<file path="config.mk">
export PLATFORM = asap7
export DESIGN_NAME = ahb3lite_sram_arbiter
export DESIGN_NICKNAME = d
export VERILOG_FILES = /design/src/rtl/ahb3lite_sram_arbiter.sv
export SDC_FILE = /design/constraint.sdc
export NUM_CORES = 1
export LEC_CHECK = 0
export BUFFER_PORTS_ARGS = -buffer_cell BUFx2_ASAP7_75t_R
export CORE_MARGIN = 0.5
export CORE_UTILIZATION = 45
export CORNER = BC
export DETAILED_ROUTE_END_ITERATION = 6
export PLACE_DENSITY = 0.77
export SYNTH_ARGS = -nofsm -noshare
export SYNTH_HDL_FRONTEND = slang
export SYNTH_SLANG_ARGS = --single-unit
export TNS_END_PERCENT = 30
</file>
<file path="constraint.sdc">
# times in ps, capacitances in fF
create_clock -name HCLK -period 440 [get_ports HCLK]
set_clock_uncertainty 15 [all_clocks]
set_input_delay 132 -clock HCLK [delete_from_list [all_inputs] [get_ports HCLK]]
set_output_delay 132 -clock HCLK [all_outputs]
set_load 2 [all_outputs]
</file>
<file path="src/rtl/ahb3lite_sram_arbiter.sv">
// Round-robin arbiter sharing one AHB3-Lite slave between MASTERS masters.
// A master preempted with a read in flight is served from a per-master hold buffer on regrant.
module ahb3lite_sram_arbiter #(
    parameter int MASTERS    = 2,
    parameter int HADDR_SIZE = 8,
    parameter int HDATA_SIZE = 32
) (
    input  logic                                  HRESETn,
    input  logic                                  HCLK,
    input  logic [MASTERS-1:0]                    mst_HSEL,
    input  logic [MASTERS-1:0]                    mst_HWRITE,
    input  logic [MASTERS-1:0]                    mst_HMASTLOCK,
    input  logic [MASTERS-1:0][HADDR_SIZE-1:0]    mst_HADDR,
    input  logic [MASTERS-1:0][HDATA_SIZE-1:0]    mst_HWDATA,
    input  logic [MASTERS-1:0][2:0]               mst_HSIZE,
    input  logic [MASTERS-1:0][2:0]               mst_HBURST,
    input  logic [MASTERS-1:0][3:0]               mst_HPROT,
    input  logic [MASTERS-1:0][1:0]               mst_HTRANS,
    output logic [MASTERS-1:0][HDATA_SIZE-1:0]    mst_HRDATA,
    output logic [MASTERS-1:0]                    mst_HREADYOUT,
    output logic [MASTERS-1:0]                    mst_HRESP,
    output logic                                  slv_HSEL,
    output logic                                  slv_HWRITE,
    output logic                                  slv_HMASTLOCK,
    output logic                                  slv_HREADY,
    output logic [HADDR_SIZE-1:0]                 slv_HADDR,
    output logic [HDATA_SIZE-1:0]                 slv_HWDATA,
    output logic [2:0]                            slv_HSIZE,
    output logic [2:0]                            slv_HBURST,
    output logic [3:0]                            slv_HPROT,
    output logic [1:0]                            slv_HTRANS,
    input  logic [HDATA_SIZE-1:0]                 slv_HRDATA,
    input  logic                                  slv_HREADYOUT,
    input  logic                                  slv_HRESP
);
    localparam int GW = $clog2(MASTERS);
    localparam logic [1:0] HT_IDLE   = 2'b00;
    localparam logic [1:0] HT_BUSY   = 2'b01;
    localparam logic [1:0] HT_NONSEQ = 2'b10;
    localparam logic [1:0] HT_SEQ    = 2'b11;

    logic [GW-1:0]      r_g;
    logic               r_dv;
    logic [MASTERS-1:0] w_req;
    logic [MASTERS-1:0] w_bad;
    logic [GW-1:0]      w_rr;
    logic               w_rr_found;
    logic [1:0]         w_o_trans;
    logic               w_keep;
    logic               w_preempt;
    logic               w_handover;

    function automatic logic [GW-1:0] nxt(input logic [GW-1:0] b, input int k);
        int s;
        s = int'(b) + k;
        if (s >= MASTERS) s = s - MASTERS;
        return s[GW-1:0];
    endfunction

    // Nearest requester after the owner wins: scan from farthest to nearest.
    always_comb begin
        w_rr       = r_g;
        w_rr_found = 1'b0;
        for (int k = MASTERS-1; k >= 1; k--) begin
            if (w_req[nxt(r_g, k)]) begin
                w_rr       = nxt(r_g, k);
                w_rr_found = 1'b1;
            end
        end
    end

    assign w_o_trans = mst_HTRANS[r_g];
    assign w_keep    = (w_o_trans == HT_SEQ) || (w_o_trans == HT_BUSY) || mst_HMASTLOCK[r_g];

    // Preempting needs a data phase in flight, so every grant carries at least one transfer.
    assign w_preempt  = r_dv & w_req[r_g] & ~w_keep & w_rr_found & slv_HREADYOUT & ~slv_HRESP;
    assign w_handover = slv_HREADYOUT & ~w_keep & w_rr_found & (~w_req[r_g] | w_preempt);

    assign slv_HSEL      = mst_HSEL[r_g] & ~w_preempt;
    assign slv_HTRANS    = w_preempt ? HT_IDLE : w_o_trans;
    assign slv_HWRITE    = mst_HWRITE[r_g];
    assign slv_HMASTLOCK = mst_HMASTLOCK[r_g];
    assign slv_HADDR     = mst_HADDR[r_g];
    assign slv_HWDATA    = mst_HWDATA[r_g];
    assign slv_HSIZE     = mst_HSIZE[r_g];
    assign slv_HBURST    = mst_HBURST[r_g];
    assign slv_HPROT     = mst_HPROT[r_g];
    assign slv_HREADY    = slv_HREADYOUT;

    for (genvar m = 0; m < MASTERS; m++) begin : g_mst
        localparam logic [GW-1:0] IDX = GW'(m);
        logic                  w_own;
        logic                  r_hold_v;
        logic [HDATA_SIZE-1:0] r_hold_d;

        assign w_req[m] = mst_HSEL[m] & (mst_HTRANS[m] == HT_NONSEQ);
        assign w_own    = (r_g == IDX);
        assign w_bad[m] = ~w_own & mst_HSEL[m] & mst_HTRANS[m][0];

        assign mst_HREADYOUT[m] = w_own ? (slv_HREADYOUT & ~w_preempt) : ~w_req[m];
        assign mst_HRDATA[m]    = ~w_own ? '0 : (r_hold_v ? r_hold_d : slv_HRDATA);
        assign mst_HRESP[m]     = w_own & ~r_hold_v & slv_HRESP;

        always_ff @(posedge HCLK or negedge HRESETn) begin
            if (!HRESETn) begin
                r_hold_v <= 1'b0;
                r_hold_d <= '0;
            end else if (w_own) begin
                if (w_preempt) begin
                    r_hold_v <= 1'b1;
                    r_hold_d <= slv_HRDATA;
                end else if (mst_HREADYOUT[m]) begin
                    r_hold_v <= 1'b0;
                end
            end
        end
    end

    always_ff @(posedge HCLK or negedge HRESETn) begin
        if (!HRESETn) begin
            r_g  <= '0;
            r_dv <= 1'b0;
        end else begin
            if (slv_HREADYOUT) r_dv <= slv_HSEL & slv_HTRANS[1];
            if (w_handover)    r_g  <= w_rr;
        end
    end

`ifndef SYNTHESIS
    always @(posedge HCLK) begin
        if (HRESETn) assert (w_bad == '0) else $error("non-owner master issued SEQ/BUSY");
    end
`endif
endmodule

</file>
==> results.md, run 1 <==
* count of input and output buffers: 269
* post-detail-place hpwl: 1410 um
* slowest stage delay, CP: 39 ps
* total congestion overflow after global routing: 0
* fraction of layout instances using a drive strength above 1: 53.3%
* Worst Hold Class: reg2reg
* number of unique standard cell types used by synthesis: 27
* Worst R2R Path Depth: 7
* share of total power in the clock network: 15.4%
* vias post-DR: 7,159
* Setup violations, final: 0
* combinational group share of total power: 68.5%
* Post-Layout Cell Count: 1,028
* highest ir drop seen on vdd: 2.24 mV
* remaining routing DRC violations: 0
* total of flip-flops plus latches after synthesis: 68
* effective utilization at floorplan: 46.0%
* wire length on M2: 633 um
* maximum number of pins on one net before global-route repair: 69
* minimum clock period: 418 ps
* number of synthesis warnings: 1
* clock input transition at the sequential cells of the worst setup and hold paths: 15 ps
* total count of hold-check failures in the final report: 0
* highest routing layer actually used: M5
* Worst path slowest cell: OR5x2_ASAP7_75t_R
* post-cts resize count: 0
* M4 wire length: 328 um
* f_max: 2390 MHz
* Critical R2R Capture: g_mst[1].r_hold_d[4]$_DFFE_PN0P_
* P per Cell Area: 9990 nW/um2
* hold depth: 2
* relative slew slack: 27.5%
* final sum of negative setup slack: 0 ps
* leakage power summed over all cells: 55.6 nW
* Iteration-0 DRC Markers: 193
* number of post-CTS setup repair buffers: 0
* number of detailed-route iterations in the first pass: 4
* vias in the first global route: 6,659
* clock insertion delay at the later pin of the skew report: 46 ps
* clock root cell: BUFx4_ASAP7_75t_R
* final estimated routing congestion in global placement: 0.619
* hold_sp: g_mst[0].r_hold_d[29]$_DFFE_PN0P_
* reg-to-reg critical path startpoint: g_mst[1].w_own$_DFFE_PN0P_
* complex-gate fraction of the synthesized area: 27.3%
* Avg Inst Size Synth: 0.118 um2
* layout overhead on the synthesized area: 31.2%
* classification of the worst setup path: in2out
* Floorplan Core Area: 162 um2
* adder and majority gate portion of the synthesized area: 0%
* total power after layout: 0.980 mW
* Worst Setup Slack, final: 22.1 ps
* hold_ws: 34.1 ps
* full die area: 193 um2
* total inserted antenna cells: 0
* most frequent CP cell: BUFx2_ASAP7_75t_R
* total global routing track utilization: 12.6%
* portion of total power attributed to sequential cells: 16.1%
* Setup crit start kind: input port
* cts bufs inserted: 9
* number of rows in the core area: 47
* cell area after placement: 96.7 um2
* placed insts: 1,015
* global-route wire length before repair: 3140 um
* switching part of the total power: 44.4%
* Crit. End Element: primary output
* Slew @ Worst Pin: 232 ps
* Max Cap Viol: 0
* total wire length: 1990 um
* setup slack, reg-to-reg: 152 ps
* crit path max fanout: 7
* WL/cell: 1.94 um
* capture point of the worst path: mst_HREADYOUT[0]
* netlist area before placement: 74.8 um2
* fin. max-slew vios: 0
* NetSw: 0.435 mW
* RSZ-0062 raised after global routing: no
* internal cell power: 0.544 mW
* Worst Setup SP: slv_HREADYOUT
* data required time of the worst path: 293 ps
* data arrival time of the worst path: 271 ps
* fill count: 932
* vias per std cell: 6.96
* number of standard cells after synthesis: 631
* Layout Nets: 1,078
* Final ANT Viol Nets: 0
* I/O pin cnt: 270
* area share of and/or/nand/nor cells after synthesis: 25.7%
* sequential element share of the synthesized area: 34.5%
* portion of the clock cycle consumed by the worst path in the final layout: 95.0%
* cell area after layout: 98.1 um2
* CTS Hold Bufs: 0
* combinational family with the most area after synthesis: compound AO/OA/AOI/OAI gates
* end-of-flow core utilization: 60.4%
* run status: complete, no violations
* Chip Width: 13.9 um
* synthesized-area fraction occupied by xor and xnor cells: 0%
* H-tree levels: 3
* chain of cells forming the critical path: BUFx2 > INVx3 > OR5x2 > OR3x2 > AO21x2 > BUFx2
* clock tree from TritonCTS: built
* Vert. Die Dim: 13.9 um
* routed wire length on M3: 927 um
* maximum number of buffers from clock root to sink: 2
* CTS Sinks: 68
* worst slack at placement: 24.4 ps
==> registers in the layout, indices dropped and copies added, names as in the netlist <==
| signal | flops |
|---|---|
| g_mst.r_hold_v | 2 |
| r_dv | 1 |
| g_mst.r_hold_d | 64 |
| g_mst.w_own | 1 |
==> power by group through the flow <==
stage	combinational [mW]	sequential, mW	clock [mW]
after floorplan	0.475	0.152	0
after global placement	0.668	0.161	0
final	0.671	0.158	0.151
after global routing	0.698	0.158	0.160
after CTS	0.671	0.157	0.152
after detailed placement	0.669	0.161	0
==> Yosys cell counts <==
cell | number | share of area (%)
NOR2x1_ASAP7_75t_R | 4 | 0.47
INVx3_ASAP7_75t_R | 1 | 0.098
OR4x1_ASAP7_75t_R | 65 | 8.9
BUFx6f_ASAP7_75t_R | 6 | 1.2
OR2x2_ASAP7_75t_R | 1 | 0.12
AOI21x1_ASAP7_75t_R | 3 | 0.47
AO32x1_ASAP7_75t_R | 1 | 0.16
BUFx3_ASAP7_75t_R | 2 | 0.23
OR3x2_ASAP7_75t_R | 1 | 0.14
NAND2x1_ASAP7_75t_R | 66 | 7.7
TIEHIx1_ASAP7_75t_R | 1 | 0.059
NOR3x1_ASAP7_75t_R | 3 | 0.64
OA211x2_ASAP7_75t_R | 64 | 10
AO211x2_ASAP7_75t_R | 1 | 0.31
NAND2x2_ASAP7_75t_R | 1 | 0.20
OA21x2_ASAP7_75t_R | 67 | 9.1
AO21x1_ASAP7_75t_R | 56 | 6.6
DFFASRHQNx1_ASAP7_75t_R | 68 | 34
INVx1_ASAP7_75t_R | 98 | 5.7
AO22x1_ASAP7_75t_R | 1 | 0.18
BUFx2_ASAP7_75t_R | 54 | 5.3
OR3x1_ASAP7_75t_R | 1 | 0.12
OR5x2_ASAP7_75t_R | 1 | 0.18
AO22x2_ASAP7_75t_R | 1 | 0.20
AND3x1_ASAP7_75t_R | 3 | 0.35
AND2x2_ASAP7_75t_R | 59 | 6.9
AO21x2_ASAP7_75t_R | 2 | 0.27
==> cell type report <==
type | count | area [um2] | share of cell area (%)
flip-flops and latches | 68 | 25.8 | 26.3
clock buffers | 11 | 1.27 | 1.29
well taps | 94 | 2.74 | 2.80
tie cells | 68 | 2.97 | 3.03
multi-input cells | 401 | 39.6 | 40.4
inverters | 99 | 4.37 | 4.46
repair buffers | 285 | 21.2 | 21.6
clock inverters | 2 | 0.146 | 0.149
==> worst min-delay path by stage <==
stage | to | slack (ps)
final | g_mst[0].r_hold_d[29]$_DFFE_PN0P_ | 34
after global routing | g_mst[1].r_hold_d[13]$_DFFE_PN0P_ | 34
after CTS | g_mst[1].r_hold_d[2]$_DFFE_PN0P_ | 34
after detailed placement | g_mst[0].r_hold_d[26]$_DFFE_PN0P_ | 33
after global placement | g_mst[0].r_hold_d[29]$_DFFE_PN0P_ | 33
after floorplan | g_mst[0].r_hold_d[10]$_DFFE_PN0P_ | 33
==> cells in the final DEF (no fill, tap or decap) <==
master | synthesis | layout
BUFx2_ASAP7_75t_R | 54 | 269
OA211x2_ASAP7_75t_R | 64 | 64
TIEHIx1_ASAP7_75t_R | 1 | 68
AO21x1_ASAP7_75t_R | 56 | 56
BUFx4_ASAP7_75t_R | 0 | 9
OR2x2_ASAP7_75t_R | 1 | 1
OA21x2_ASAP7_75t_R | 67 | 67
OR4x1_ASAP7_75t_R | 65 | 65
BUFx8_ASAP7_75t_R | 0 | 2
INVx1_ASAP7_75t_R | 98 | 97
BUFx3_ASAP7_75t_R | 2 | 13
BUFx6f_ASAP7_75t_R | 6 | 3
AO22x2_ASAP7_75t_R | 1 | 1
AO21x2_ASAP7_75t_R | 2 | 2
NOR2x1_ASAP7_75t_R | 4 | 4
AO32x1_ASAP7_75t_R | 1 | 1
AND2x2_ASAP7_75t_R | 59 | 59
INVx3_ASAP7_75t_R | 1 | 3
NAND2x1_ASAP7_75t_R | 66 | 66
OR3x1_ASAP7_75t_R | 1 | 1
NAND2x2_ASAP7_75t_R | 1 | 1
OR3x2_ASAP7_75t_R | 1 | 1
AOI21x1_ASAP7_75t_R | 3 | 3
DFFASRHQNx1_ASAP7_75t_R | 68 | 68
OR5x2_ASAP7_75t_R | 1 | 1
INVx2_ASAP7_75t_R | 0 | 1
AO211x2_ASAP7_75t_R | 1 | 1
NOR3x1_ASAP7_75t_R | 3 | 3
AO22x1_ASAP7_75t_R | 1 | 1
AND3x1_ASAP7_75t_R | 3 | 3
==> cells by family after synthesis <==
| logic type | after synthesis |
|---|---|
| compound gates | 196 |
| simple gates | 205 |
| other cells | 1 |
| buf+inv | 161 |
| flops | 68 |
==> worst max-delay path, delay by kind of cell <==
kind	cells	cell delay [ps]
AND/OR/NAND/NOR	2	73
buffers and inverters	3	42
AO/OA/AOI/OAI	1	22
==> layer usage <==
| layer | global-route usage [%] | vias to the layer above |
|---|---|---|
| M7 | 0 | - |
| M3 | 24.2 | 654 |
| M6 | 0 | 0 |
| M4 | 6.31 | 150 |
| M1 | - | 2671 |
| M2 | 27.2 | 3684 |
| M5 | 4.11 | 0 |
Power figures use the tool's default switching activity.
==> run 2, diff against run 1 <==
--- a/config.mk
+++ b/config.mk
@@ -9,6 +9,7 @@
 export CORE_MARGIN = 0.5
 export CORE_UTILIZATION = 45
 export CORNER = BC
+export CTS_BUF_LIST = BUFx8_ASAP7_75t_R
 export DETAILED_ROUTE_END_ITERATION = 6
 export PLACE_DENSITY = 0.77
 export SYNTH_ARGS = -nofsm -noshare
==> run 2 against run 1 <==
Net effect: critical endpoint unchanged; sequential power is essentially flat; wire length shrank 0.20%; setup slack gained 0.070 ps; sequential share of layout area shrank 0.17 points; largest cell class unchanged; largest power group unchanged; via count shrank 0.28%; highest routed layer unchanged; count of clock-buffer cells in the layout is the same; non-clock buffer count is the same; clock power grew 32%; final cell count is the same.
==> results.md, run 2 (synthesis results as in run 1) <==
* relative slew slack: 21.6%
* Vert. Die Dim: 13.9 um
* total congestion overflow after global routing: 0
* layout overhead on the synthesized area: 32.0%
* Max Cap Viol: 0
* Slew @ Worst Pin: 251 ps
* fraction of layout instances using a drive strength above 1: 53.3%
* M4 track demand over resource: 6.25%
* clock insertion delay at the later pin of the skew report: 40 ps
* crit path max fanout: 7
* portion of the clock cycle consumed by the worst path in the final layout: 95.0%
* H-tree levels: 3
* register with the most flip-flops: g_mst.r_hold_d
* number of detailed-route iterations in the first pass: 4
* Floorplan Core Area: 162 um2
* NetSw: 0.440 mW
* Setup violations, final: 0
* maximum number of buffers from clock root to sink: 2
* hold_sp: g_mst[1].r_hold_d[15]$_DFFE_PN0P_
* Crit. End Element: primary output
* minimum clock period: 418 ps
* combinational group share of total power: 65.3%
* portion of total power attributed to sequential cells: 15.4%
* P per Cell Area: 10,400 nW/um2
* total wire length: 1990 um
* vias per std cell: 6.94
* Final ANT Viol Nets: 0
* number of post-CTS setup repair buffers: 0
* Global Route M3 Usage: 24.2%
* number of rows in the core area: 47
* max FFs per register: 64
* CTS Sinks: 68
* f_max: 2390 MHz
* final sum of negative setup slack: 0 ps
* vias in the first global route: 6,675
* highest ir drop seen on vdd: 2.61 mV
* clock root cell: BUFx8_ASAP7_75t_R
* final estimated routing congestion in global placement: 0.619
* most used routing layer: M2
* commonest cells after routing, fill and taps aside: 269 x BUFx2_ASAP7_75t_R, 97 x INVx1_ASAP7_75t_R, 68 x DFFASRHQNx1_ASAP7_75t_R, 68 x TIEHIx1_ASAP7_75t_R, 67 x OA21x2_ASAP7_75t_R
* most common library cell in the layout ignoring fill and taps: BUFx2_ASAP7_75t_R
* end-of-flow core utilization: 60.8%
* Chip Width: 13.9 um
* total count of hold-check failures in the final report: 0
* classification of the worst setup path: in2out
* share of total power in the clock network: 19.3%
* total global routing track utilization: 12.6%
* vias post-DR: 7,139
* total power after layout: 1.03 mW
* leading registers by flop count: g_mst.r_hold_d: 64 flops, g_mst.r_hold_v: 2 flops
* I/O pin cnt: 270
* RSZ-0062 raised after global routing: no
* Setup crit start kind: input port
* count of input and output buffers: 269
* Worst Hold Class: reg2reg
* Worst Setup SP: slv_HREADYOUT
* full die area: 193 um2
* effective utilization at floorplan: 46.0%
* CTS Hold Bufs: 0
* data required time of the worst path: 293 ps
* switching part of the total power: 42.7%
* cell area after layout: 98.7 um2
* leakage power summed over all cells: 56.3 nW
* Global Route M2 Usage: 27.1%
* clock input transition at the sequential cells of the worst setup and hold paths: 12 ps
* cell area after placement: 96.7 um2
* Iteration-0 DRC Markers: 194
* cts bufs inserted: 9
* WL/cell: 1.93 um
* remaining routing DRC violations: 0
* reg-to-reg critical path startpoint: g_mst[1].w_own$_DFFE_PN0P_
* total inserted antenna cells: 0
* post-cts resize count: 0
* internal cell power: 0.589 mW
* Layout Nets: 1,078
* post-detail-place hpwl: 1410 um
* clock tree from TritonCTS: built
* global-route wire length before repair: 3140 um
* maximum number of pins on one net before global-route repair: 69
* data arrival time of the worst path: 271 ps
* fin. max-slew vios: 0
* run status: complete, no violations
[run 2: power by group through the flow]
stage                     sequential [mW]  clock, mW  combinational [mW]
after floorplan                     0.152          0               0.475
after global placement              0.161          0               0.668
after detailed placement            0.161          0               0.669
after CTS                           0.158      0.200               0.671
after global routing                0.159      0.207               0.698
final                               0.158      0.199               0.672
[run 2: metal layers]
layer	vias up	wire, um
M7	-	0
M6	0	0
M5	0	106
M4	155	323
M3	643	919
M2	3670	639
M1	2671	-
[run 2: area by class of cell]
| class | instances | area (um2) |
|---|---|---|
| fill | 926 | 63.7 |
| clock inverter | 2 | 0.146 |
| timing repair buffer | 285 | 21.2 |
| tie | 68 | 2.97 |
| clock buffer | 11 | 1.92 |
| inverter | 99 | 4.37 |
| multi-input combinational | 401 | 39.6 |
| tap | 94 | 2.74 |
| sequential | 68 | 25.8 |
[run 2: final timing paths]
| path | end | slack, ps | depth (start not counted) |
|---|---|---|---|
| worst min-delay path | g_mst[1].r_hold_d[15]$_DFFE_PN0P_ | 34 | 2 |
| min in group asynchronous | g_mst[1].r_hold_d[12]$_DFFE_PN0P_ | 114 | 1 |
| max in group asynchronous | g_mst[1].r_hold_d[3]$_DFFE_PN0P_ | 240 | 1 |
| worst max register to register | g_mst[0].r_hold_d[22]$_DFFE_PN0P_ | 160 | 7 |
| worst min register to register | g_mst[1].r_hold_d[15]$_DFFE_PN0P_ | 34 | 2 |
| worst max-delay path | mst_HREADYOUT[0] | 22 | 6 |
[run 2: through the flow]
stage	instances	hold slack, ps	setup slack (ps)
global route	1028	34.5	19.2
detailed placement	1015	33.4	24.4
floorplan	698	32.6	31.2
finish	1028	34.1	22.2
global placement	1015	33.5	25.4
CTS	1028	34.2	24.1
[run 2: critical path: stages]
cell and delay (ps):
BUFx2_ASAP7_75t_R 17, INVx3_ASAP7_75t_R 9, OR5x2_ASAP7_75t_R 39, OR3x2_ASAP7_75t_R 34, AO21x2_ASAP7_75t_R 22, BUFx2_ASAP7_75t_R 15
